$ cat src/rtl/multicycle_control_unit.sv
// Multicycle control unit: FETCH/DECODE/EXEC/MEM/COMMIT sequencer with registered datapath controls.
// Optional MULTICYCLE_CU_PERF_EN adds perf_cycles / perf_retired counters.
module multicycle_control_unit #(
   parameter int unsigned DATA_W      = 32,
   parameter int unsigned MEM_TIMEOUT = 15,
   parameter int unsigned TMO_W       = 4
) (
   input  logic              clk,
   input  logic              rst,
   input  logic [31:0]       instruction,
   input  logic              instr_valid,
   output logic              instr_ready,
   input  logic              mem_ready,
   output logic [4:0]        reg1,
   output logic [4:0]        reg2,
   output logic [4:0]        reg3,
   output logic [4:0]        s_r_amount,
   output logic [DATA_W-1:0] im_data,
   output logic [4:0]        alu_opcode,
   output logic [1:0]        jump_mux_signal,
   output logic              write_back_on_register_mux_signal,
   output logic              alu_input_mux_signal,
   output logic              register_write_word_enable,
   output logic              register_write_byte_enable,
   output logic              memwrite_enable_a,
   output logic              memwrite_enable_b,
   output logic              memread_enable_a,
   output logic              memread_enable_b,
   output logic              PC_enable,
   output logic              halted,
   output logic              bus_error
`ifdef MULTICYCLE_CU_PERF_EN
   ,
   output logic [31:0]       perf_cycles,
   output logic [31:0]       perf_retired
`endif
);

   typedef enum logic [2:0] {
      S_FETCH,
      S_DECODE,
      S_EXEC,
      S_MEM,
      S_COMMIT,
      S_HALT
   } state_t;

   localparam logic [TMO_W-1:0] TMO_LIMIT = TMO_W'(MEM_TIMEOUT);
   localparam bit               TMO_EN    = (MEM_TIMEOUT != 0);

   state_t           state;
   logic [31:0]      ir;
   logic [TMO_W-1:0] tmo_cnt;
   logic [TMO_W-1:0] tmo_next;

   logic [5:0]       op;
   logic [3:0]       sub;
   logic             is_mem;
   logic             c_word_wr;
   logic             c_byte_wr;

   logic [4:0]        d_reg1, d_reg2, d_reg3, d_sr, d_alu;
   logic [1:0]        d_jump;
   logic              d_wb, d_ain;
   logic [DATA_W-1:0] d_im;

   assign op        = ir[31:26];
   assign sub       = ir[29:26];
   assign is_mem    = (op[5:2] == 4'b0110);
   assign c_word_wr = (op != 6'd0) && (op <= 6'd24);
   assign c_byte_wr = (op == 6'd26);
   assign tmo_next  = tmo_cnt + 1'b1;
   assign d_im      = {{(DATA_W-16){ir[15]}}, ir[15:0]};

   always_comb begin
      d_reg1 = '0;
      d_reg2 = '0;
      d_reg3 = '0;
      d_sr   = '0;
      d_alu  = '0;
      d_jump = '0;
      d_wb   = 1'b0;
      d_ain  = 1'b0;
      if (op == 6'd0) begin
         d_wb = 1'b0;
      end else if (op <= 6'd15) begin
         d_reg3 = ir[25:21];
         d_reg1 = ir[20:16];
         d_reg2 = ir[15:11];
         d_sr   = ir[10:6];
         d_alu  = {1'b0, sub};
         d_wb   = 1'b1;
      end else if (op <= 6'd23) begin
         d_reg3 = ir[25:21];
         d_reg1 = ir[20:16];
         d_ain  = 1'b1;
         d_wb   = 1'b1;
         case (sub)
            4'd2:    d_alu = 5'd1;
            4'd3:    d_alu = 5'd2;
            4'd4:    d_alu = 5'd3;
            4'd5:    d_alu = 5'd4;
            4'd6:    d_alu = 5'd9;
            4'd7:    d_alu = 5'd10;
            default: d_alu = 5'd0;
         endcase
      end else if (op <= 6'd27) begin
         d_reg1 = ir[20:16];
         d_reg2 = ir[25:21];
         d_reg3 = ir[25:21];
         d_alu  = 5'd1;
         d_ain  = 1'b1;
      end else begin
         d_reg1 = ir[25:21];
         d_reg2 = ir[20:16];
         d_wb   = 1'b1;
         if (op == 6'd28)      d_jump = 2'd3;
         else if (op == 6'd29) d_jump = 2'd2;
         else                  d_jump = 2'd1;
         if (sub == 4'd14)      d_alu = 5'd16;
         else if (sub == 4'd15) d_alu = 5'd15;
      end
   end

   always_ff @(posedge clk or posedge rst) begin
      if (rst) begin
         state                             <= S_FETCH;
         ir                                <= '0;
         tmo_cnt                           <= '0;
         instr_ready                       <= 1'b1;
         reg1                              <= '0;
         reg2                              <= '0;
         reg3                              <= '0;
         s_r_amount                        <= '0;
         im_data                           <= '0;
         alu_opcode                        <= '0;
         jump_mux_signal                   <= '0;
         write_back_on_register_mux_signal <= 1'b0;
         alu_input_mux_signal              <= 1'b0;
         register_write_word_enable        <= 1'b0;
         register_write_byte_enable        <= 1'b0;
         memwrite_enable_a                 <= 1'b0;
         memwrite_enable_b                 <= 1'b0;
         memread_enable_a                  <= 1'b0;
         memread_enable_b                  <= 1'b0;
         PC_enable                         <= 1'b0;
         halted                            <= 1'b0;
         bus_error                         <= 1'b0;
      end else begin
         PC_enable                  <= 1'b0;
         register_write_word_enable <= 1'b0;
         register_write_byte_enable <= 1'b0;
         case (state)
            S_FETCH: begin
               if (instr_valid) begin
                  ir          <= instruction;
                  instr_ready <= 1'b0;
                  state       <= S_DECODE;
               end
            end
            S_DECODE: begin
               reg1                              <= d_reg1;
               reg2                              <= d_reg2;
               reg3                              <= d_reg3;
               s_r_amount                        <= d_sr;
               im_data                           <= d_im;
               alu_opcode                        <= d_alu;
               jump_mux_signal                   <= d_jump;
               write_back_on_register_mux_signal <= d_wb;
               alu_input_mux_signal              <= d_ain;
               if (op == 6'd0) begin
                  halted <= 1'b1;
                  state  <= S_HALT;
               end else begin
                  state  <= S_EXEC;
               end
            end
            S_EXEC: begin
               if (is_mem) begin
                  tmo_cnt           <= '0;
                  memread_enable_a  <= (op[1:0] == 2'd0);
                  memwrite_enable_a <= (op[1:0] == 2'd1);
                  memread_enable_b  <= (op[1:0] == 2'd2);
                  memwrite_enable_b <= (op[1:0] == 2'd3);
                  state             <= S_MEM;
               end else begin
                  PC_enable                  <= 1'b1;
                  register_write_word_enable <= c_word_wr;
                  register_write_byte_enable <= c_byte_wr;
                  state                      <= S_COMMIT;
               end
            end
            S_MEM: begin
               // completion is checked first so a late mem_ready beats the timeout
               if (mem_ready) begin
                  memread_enable_a           <= 1'b0;
                  memwrite_enable_a          <= 1'b0;
                  memread_enable_b           <= 1'b0;
                  memwrite_enable_b          <= 1'b0;
                  PC_enable                  <= 1'b1;
                  register_write_word_enable <= c_word_wr;
                  register_write_byte_enable <= c_byte_wr;
                  state                      <= S_COMMIT;
               end else if (TMO_EN && (tmo_next == TMO_LIMIT)) begin
                  memread_enable_a  <= 1'b0;
                  memwrite_enable_a <= 1'b0;
                  memread_enable_b  <= 1'b0;
                  memwrite_enable_b <= 1'b0;
                  bus_error         <= 1'b1;
                  halted            <= 1'b1;
                  state             <= S_HALT;
               end else begin
                  tmo_cnt <= tmo_next;
               end
            end
            S_COMMIT: begin
               instr_ready <= 1'b1;
               state       <= S_FETCH;
            end
            S_HALT: begin
               state <= S_HALT;
            end
            default: begin
               instr_ready <= 1'b1;
               state       <= S_FETCH;
            end
         endcase
      end
   end

`ifdef MULTICYCLE_CU_PERF_EN
   always_ff @(posedge clk or posedge rst) begin
      if (rst) begin
         perf_cycles  <= '0;
         perf_retired <= '0;
      end else begin
         if (!halted)   perf_cycles  <= perf_cycles + 32'd1;
         if (PC_enable) perf_retired <= perf_retired + 32'd1;
      end
   end
`endif

endmodule

$ cat config.mk
export PLATFORM = asap7
export DESIGN_NAME = multicycle_control_unit
export DESIGN_NICKNAME = d
export VERILOG_FILES = /design/src/rtl/multicycle_control_unit.sv
export SDC_FILE = /design/constraint.sdc
export NUM_CORES = 1
export LEC_CHECK = 0
export BUFFER_PORTS_ARGS = -buffer_cell BUFx2_ASAP7_75t_R
export CORE_MARGIN = 2
export CORE_UTILIZATION = 40
export CORNER = BC
export CTS_BUF_LIST = BUFx2_ASAP7_75t_R BUFx4_ASAP7_75t_R BUFx8_ASAP7_75t_R
export DETAILED_ROUTE_END_ITERATION = 10
export PLACE_DENSITY = 0.61
export REMOVE_ABC_BUFFERS = 1
export SETUP_SLACK_MARGIN = 15.0
export SYNTH_ARGS = -nofsm -noshare
export SYNTH_HDL_FRONTEND = slang
export SYNTH_SLANG_ARGS = --single-unit
$ cat constraint.sdc
# times in ps, capacitances in fF
create_clock -name clk -period 360 [get_ports clk]
set_input_delay 72 -clock clk [delete_from_list [all_inputs] [get_ports clk]]
set_output_delay 72 -clock clk [all_outputs]
set_load 3 [all_outputs]
# After elaboration in Yosys (flattened, before gate mapping)
# Index checks and enable logic that the tools add are counted.
dict set report classes {
  n_reduce_logical 15
  magnitude_cmp 4
  eq_ne 27
  shifts 0
  mux 70
  div 0
  n_bitwise 2
  n_mul 0
  n_addsub 1
}
# cell count
set ops {}
lappend ops {{5-bit two-way mux} 19}
lappend ops {{1-bit two-way mux} 24}
lappend ops {{4-bit case mux with 6 select lines} 1}
lappend ops {{4-bit by 3-bit equality test with 1-bit output (second input constant)} 5}
lappend ops {{6-bit by 5-bit equality test with 1-bit output (second input constant)} 3}
lappend ops {{6-bit by 5-bit less-or-equal comparator with 1-bit output (second input constant)} 3}
lappend ops {{1-bit case mux with 2 select lines} 9}
lappend ops {{4-bit two-way mux} 4}
lappend ops {{3-bit two-way mux} 5}
lappend ops {{3-bit case mux with 5 select lines} 1}
lappend ops {{4-bit equality test (second input constant)} 3}
lappend ops {{2-bit two-way mux} 6}
lappend ops {{2-bit != test (second input constant)} 6}
lappend ops {{4-bit by 2-bit equality test with 1-bit output (second input constant)} 2}
lappend ops {{4-bit case mux with 2 select lines} 1}
lappend ops {{4-bit AND reduction} 2}
lappend ops {{3-bit by 2-bit equality test with 1-bit output (second input constant)} 2}
lappend ops {{6-bit by 4-bit less-or-equal comparator with 1-bit output (second input constant)} 1}
lappend ops {{6-bit logical NOT} 1}
lappend ops {{2-bit AND reduction} 3}
lappend ops {{3-bit AND reduction} 2}
lappend ops {{6-bit nonzero test} 1}
lappend ops {{4-bit by 1-bit adder with 4-bit output (second input constant)} 1}
lappend ops {{2-bit equality test (second input constant)} 2}
lappend ops {{10 further kinds} 12}
dict set report totals {
  regBits 94
  input_bits 36
  latch_bits 0
  word_cells 141
  ramBits 0
  n_memories 0
  rom_bits 0
}

# Logic depth before layout (Yosys ltp)
# Gate-level depths: netlist of run 1.
dict set report depth {
  depth_word 7
  ltp_mapped 7
}

# Worst setup path before layout of run 1
# No wires, ideal clock.
dict set report synth_timing {
  kind {reg2out}
  startpoint {register, netlist name im_data[15]}
  endpoint {output im_data[16]}
  arrival_ps 102.9
  path_stages_with_launch 3
  path_slack_ps 185.1
  cell_sequence {DFFASRHQNx1 > INVx1 > BUFx2}
}
# element line_no
set synth_lines {}
lappend synth_lines {{end: declaration} 18} ;# output logic [DATA_W-1:0] im_data,
# No word-level cell between the ends.

# Worst setup path in the final report of run 1
dict set report layout_timing {
  startpoint {register state[0]}
  endpoint {register ir[10]}
}
dict set report layout_between {
  elab_chain_len 2
}
# element line_no
set layout_lines {}
lappend layout_lines {{start: declaration} 51} ;# state_t state;
lappend layout_lines {{start signal: assignment} 127} ;# state <= S_FETCH;
lappend layout_lines {{start signal: assignment} 158} ;# state <= S_DECODE;
lappend layout_lines {{start signal: assignment} 173} ;# state <= S_HALT;
lappend layout_lines {{3-bit logical NOT} 153} ;# case (state)
lappend layout_lines {{2-bit AND reduction (no source line)} -}
lappend layout_lines {{end signal: assignment} 156} ;# ir <= instruction;
lappend layout_lines {{end: declaration} 52} ;# logic [31:0] ir;
# No other way between the ends.
# A chain may end at the register's enable or synchronous reset.

==> flow_metrics.py, run 1 <==
metrics = {
    "layout": {
        "final_cells": 730,
        "nets": 666,
        "fillers": 924,
        "final_common_cell": "BUFx2",
        "area_growth_pct": 17.84,
        "drive_above_1_share_pct": 35.02,
        "diodes": 0,
        "mostFrequentLayoutCells": "BUFx2 (109), DFFASRHQNx1 (94), TIEHIx1 (94)",
        "stdcell_area_sq_um": 82.06,
    },
    "global_routing": {
        "grt_pass1_vias": 4383,
        "grt-ovfl-total": 0,
        "grt_max_degree": 45,
        "grt_use_total_pct": 6.203,
        "grt_pass1_wl_um": 2379,
    },
    "run_status": {
        "status": "finished clean",
    },
    "sta": {
        "tightestPinTransition_ps": 114.0,
        "clock.fmax_mhz": 3856,
        "slew_headroom_pct": 64.37,
        "drv_slew": 0,
        "rsz0062_at_grt": "no",
        "clock_skew_ps": 3.411,
        "setup_ws_ps": 100.7,
        "finalSetupTns_ps": 0,
        "period_share_pct": 72.04,
        "period_minus_slack_ps": 259.3,
        "setup_viol": 0,
        "hold_viol_final": 0,
    },
    "clock_network": {
        "hold_buffers": 0,
        "cts_sinks": 94,
        "root_buffer": "BUFx4",
        "clk_path_buf_depth": 2,
        "cts-buffers-inserted": 9,
        "tritoncts": "done",
        "path_clk_slew_ps": 21,
        "cts.htree.levels": 3,
        "cts_resized": 0,
        "clk_latency_ps": 49,
        "post-cts-setup-buffer-count": 0,
    },
    "drt": {
        "vias_per_cell": 6.447,
        "ant_nets": 0,
        "drc_errors": 0,
        "vias": 4706,
        "first_pass_iters": 4,
        "wire_per_inst_um": 2.068,
        "drtIter0Drc": 110,
        "drt_wl_total_um": 1510,
    },
    "synthesis": {
        "synth.top_cell.area_share_pct": 51.17,
        "avgSynthCellArea_sq_um": 0.1527,
        "ys_top_cells_by_area": "DFFASRHQNx1 (51%), OA21x2 (7.6%), NAND2x1 (7.5%), OAI22x1 (5.2%), INVx1 (4.4%)",
        "ys_warn_count": 1,
        "ys_ff_latch": 94,
        "netlist_area_sq_um": 69.63,
        "yosysUniqueCellTypes": 40,
        "synth_cells": 456,
        "ys_seq_area_share_pct": 51.17,
        "yosysTopAreaCell": "DFFASRHQNx1",
    },
    "placed_design": {
        "placed_area_sq_um": 80.66,
        "numPortBuffers": 106,
        "dp.cells": 715,
        "routabilityCongestion": 0.5544,
        "dp_slack_ps": 115.7,
        "dp_hpwl_um": 1113,
    },
    "power": {
        "swShare_pct": 42.75,
        "p_switching_uw": 895.2,
        "pwr-share-clk_pct": 10.0,
        "pwr-share-comb_pct": 50.7,
        "p_int_uw": 1199,
        "max-vdd-ir-drop_mv": 4.382,
        "power_density_nw_per_um2": 25520,
        "leakage_uw": 0.03756,
        "seqPwrFrac_pct": 39.4,
    },
    "setup_path": {
        "cp_data_required_time_ps": 396,
        "path_class": "register to register",
        "crit_buf_inv": 2,
        "end_kind": "register",
        "critPathSlowestCell": "DFFASRHQNx1",
        "crit_chain": "INVx3 > OR3x2 > BUFx6f > NAND2x1 > OA21x2",
        "cp_max_fo": 36,
        "worstPathArrival_ps": 295,
        "cpPeakStageDelay_ps": 74,
        "critPathLaunchType": "register",
        "critPathTopFamily": "simple AND/OR/NAND/NOR gates",
    },
    "floorplanning": {
        "die_h_um": 17.19,
        "ios": 107,
        "die_w_um": 17.19,
        "initial_utilization_pct": 40.95,
        "core_area_sq_um": 170.1,
        "dieArea_sq_um": 295.6,
        "core.rowCount": 48,
    },
    "hold_path": {
        "hold_path.class": "primary input to register",
    },
    "run": {
        "drv_cap": 0,
    },
}
[power by group through the flow]
stage / registers, uW / clock network (uW) / logic (uW)
after global placement: 834 / 0 / 1060
after global routing: 838 / 225 / 1120
final: 824 / 208 / 1060
after detailed placement: 836 / 0 / 1070
after floorplan: 814 / 0 / 853
after CTS: 825 / 213 / 1070
[path summary, 6_finish.rpt]
check,endpoint,slack [ps],startpoint,cells past startpoint
setup / recovery,ir[10],101,state[0],5
hold / removal,ir[22],34,instruction[22],2
setup reg to reg,ir[10],101,state[0],5
hold reg to reg,write_back_on_register_mux_signal,39,write_back_on_register_mux_signal,1
max in group asynchronous,instr_ready,234,rst,3
min in group asynchronous,reg2[1],38,rst,2
[cell type report]
| type | count | area [sq um] | area share, % |
|---|---|---|---|
| timing repair buffer | 111 | 8.340 | 10.16 |
| clock buffer | 12 | 1.137 | 1.386 |
| tap | 96 | 2.799 | 3.412 |
| tie | 94 | 4.112 | 5.011 |
| sequential | 94 | 35.63 | 43.43 |
| clock inverter | 3 | 0.2624 | 0.3198 |
| inverter | 71 | 3.149 | 3.838 |
| multi-input combinational | 249 | 26.62 | 32.44 |
[registers in the layout (all words and copies together) (netlist names), 3 cells and up]
register and flops:
s_r_amount 5, reg1 5, im_data 16, reg2 5, tmo_cnt 4, ir 32
state 3, alu_opcode 5, reg3 5
[synth_stat cells, drive strengths merged]
library cell and count:
NAND2 62, NOR3 1, OA22 2, AO221 4, AO22 2, TIEHI 1, OAI21 3, OR3 8
BUF 41, OA21 52, AOI221 1, AOI22 3, OR5 1, OAI22 25, AND4 4, AND3 10
OA222 4, OA31 2, OR2 7, OR4 1, DFFASRHQN 94, AO31 2, NOR2 12, INV 71
AND5 4, OA211 4, AOI21 1, AO21 21, AND2 13
[through the flow]
stage	util [%]	power, uW	hold WS [ps]
2_1_floorplan	-	1667	36.88
3_3_place_gp	47.43	1897	38.22
3_5_place_dp	47.43	1907	38.81
4_1_cts	48.25	2111	32.81
5_1_grt	48.25	2180	31.07
6_report	48.25	2094	34.13
[metal layers]
layer,GRT usage [%],wire length (um),vias up
M5,3.090,91,0
M7,0,0,-
M2,13.58,558,2597
M3,11.59,718,287
M4,2.264,142,79
M6,0,0,0
M1,-,-,1743
[cells by family (layout without fill, tap and decap cells)]
group | after synthesis | in the layout | synth area share [%]
other | 1 | 94 | 0.06281
buffers and inverters | 112 | 197 | 10.55
AND/OR/NAND/NOR | 123 | 123 | 16.50
AO/OA/AOI/OAI | 126 | 126 | 21.71
flip-flops | 94 | 94 | 51.17
Note: power is estimated with default switching activity, not from simulation.
==> run 2: changes to the inputs <==
==> constraint.sdc (replaced) <==
# times in ps, capacitances in fF
create_clock -name clk -period 270 [get_ports clk]
set_input_delay 54 -clock clk [delete_from_list [all_inputs] [get_ports clk]]
set_output_delay 54 -clock clk [all_outputs]
set_load 3 [all_outputs]
==> flow_metrics.py, run 2 (synthesized netlist as in run 1, its figures left out) <==
metrics = {
    "sta": {
        "hold_viol_final": 0,
        "finalSetupTns_ps": 0,
        "tightestPinTransition_ps": 125.6,
        "clock_skew_ps": 4.761,
        "slew_headroom_pct": 60.74,
        "setup_viol": 0,
        "period_share_pct": 79.75,
        "rsz0062_at_grt": "no",
        "clock.fmax_mhz": 4644,
        "period_minus_slack_ps": 215.3,
        "drv_slew": 0,
    },
    "clock_network": {
        "cts_resized": 0,
        "tritoncts": "done",
        "clk_latency_ps": 50,
        "post-cts-setup-buffer-count": 0,
        "path_clk_slew_ps": 23,
        "cts.htree.levels": 3,
        "clk_path_buf_depth": 2,
        "cts-buffers-inserted": 9,
        "cts_sinks": 94,
        "hold_buffers": 0,
        "root_buffer": "BUFx4",
    },
    "placed_design": {
        "dp_hpwl_um": 1141,
        "numPortBuffers": 106,
        "routabilityCongestion": 0.5371,
        "dp.cells": 720,
    },
    "layout": {
        "multi_input_area_sq_um": 26.62,
        "largest_reg_flops": 32,
        "final_cells": 735,
        "reg.largest.list": "ir x32, im_data x16",
        "area_growth_pct": 18.78,
        "seq_area_sq_um": 35.63,
        "nets": 671,
        "fillers": 922,
        "drive_above_1_share_pct": 35.52,
        "regMostFlops": "ir",
        "final_common_cell": "BUFx2",
        "mostFrequentLayoutCells": "BUFx2 (107), DFFASRHQNx1 (94), TIEHIx1 (94)",
        "diodes": 0,
    },
    "setup_path": {
        "critPathSlowestCell": "DFFASRHQNx1",
        "rr_startpoint": "state[2]",
        "worstPathArrival_ps": 251,
        "cp-startpoint": "state[2]",
        "crit_buf_inv": 1,
        "path_class": "register to register",
        "critPathTopFamily": "simple AND/OR/NAND/NOR gates",
        "crit_chain": "NAND2x2 > NOR2x2 > BUFx3 > AND5x1 > AO21x2",
        "critPathLaunchType": "register",
        "cpPeakStageDelay_ps": 71,
        "cp_data_required_time_ps": 306,
        "cp_max_fo": 17,
        "end_kind": "register",
    },
    "global_routing": {
        "grt_use_total_pct": 6.108,
        "grt-ovfl-total": 0,
        "grt_pass1_wl_um": 2334,
        "grt_max_degree": 37,
        "grt_pass1_vias": 4349,
    },
    "floorplanning": {
        "die_h_um": 17.19,
        "die_w_um": 17.19,
        "initial_utilization_pct": 40.95,
        "dieArea_sq_um": 295.6,
        "core_area_sq_um": 170.1,
        "ios": 107,
        "core.rowCount": 48,
    },
    "hold_path": {
        "worstHoldStart": "instruction[26]",
        "hold_path.class": "primary input to register",
    },
    "run_status": {
        "status": "finished clean",
    },
    "drt": {
        "vias": 4746,
        "drt_wl_total_um": 1496,
        "wire_per_inst_um": 2.035,
        "drc_errors": 0,
        "drtIter0Drc": 126,
        "ant_nets": 0,
        "first_pass_iters": 3,
        "vias_per_cell": 6.457,
    },
    "power": {
        "leakage_uw": 0.03796,
        "power_density_nw_per_um2": 33930,
        "max-vdd-ir-drop_mv": 6.051,
    },
    "run": {
        "drv_cap": 0,
    },
}
-- run 2: cell count changes in the layout (fill, tap and decap cells not counted) --
| cell | delta |
|---|---|
| BUFx2 | -2 |
| INVx4 | -1 |
| INVx2 | +1 |
| CKINVDCx5p33 | +1 |
| BUFx3 | +5 |
| INVx3 | +1 |
-- run 2: metal layers --
metal | routed length, um | up-vias | part of all wire, % | global-route usage (%)
M4 | 120 | 81 | 8.0 | 2.421
M1 | - | 1753 | - | -
M7 | 0 | - | 0 | 0
M6 | 0 | 0 | 0 | 0
M2 | 540 | 2666 | 36 | 12.64
M5 | 78 | 0 | 5.2 | 2.779
M3 | 757 | 246 | 51 | 12.07
-- run 2: final cells by class --
cell class | instances | share of cell area [%]
multi-input cells | 249 | 32.19
clock buffers | 10 | 1.199
flip-flops and latches | 94 | 43.08
well taps | 96 | 3.384
clock inverters | 5 | 0.7580
inverters | 71 | 3.808
repair buffers | 116 | 10.61
tie cells | 94 | 4.971
-- run 2: worst paths after layout --
kind,cells past startpoint,to,slack [ps]
worst max-delay path,5,alu_opcode[4],55
worst min-delay path,2,ir[26],16
worst max register to register,5,alu_opcode[4],55
worst min register to register,1,write_back_on_register_mux_signal,38
max in group asynchronous,3,jump_mux_signal[0],171
min in group asynchronous,2,im_data[0],22
-- run 2: where the power goes --
part / internal [uW] / switching (uW)
Sequential: 835 / 247
Clock: 96.1 / 182
Combinational: 670 / 776
Total: 1600 / 1210
-- run 2: stage by stage --
step / instance area, sq um / total power [uW] / hold slack (ps) / util [%] / setup slack (ps)
global route: 82.71 / 2916 / 13.02 / 48.64 / 46.18
detailed placement: 81.09 / 2553 / 38.64 / 47.69 / 61.29
floorplan: 69.49 / 2222 / 36.88 / - / -33.51
finish: 82.71 / 2807 / 16.08 / 48.64 / 54.67
global placement: 81.09 / 2541 / 38.37 / 47.69 / 62.58
CTS: 82.71 / 2826 / 14.38 / 48.64 / 55.43
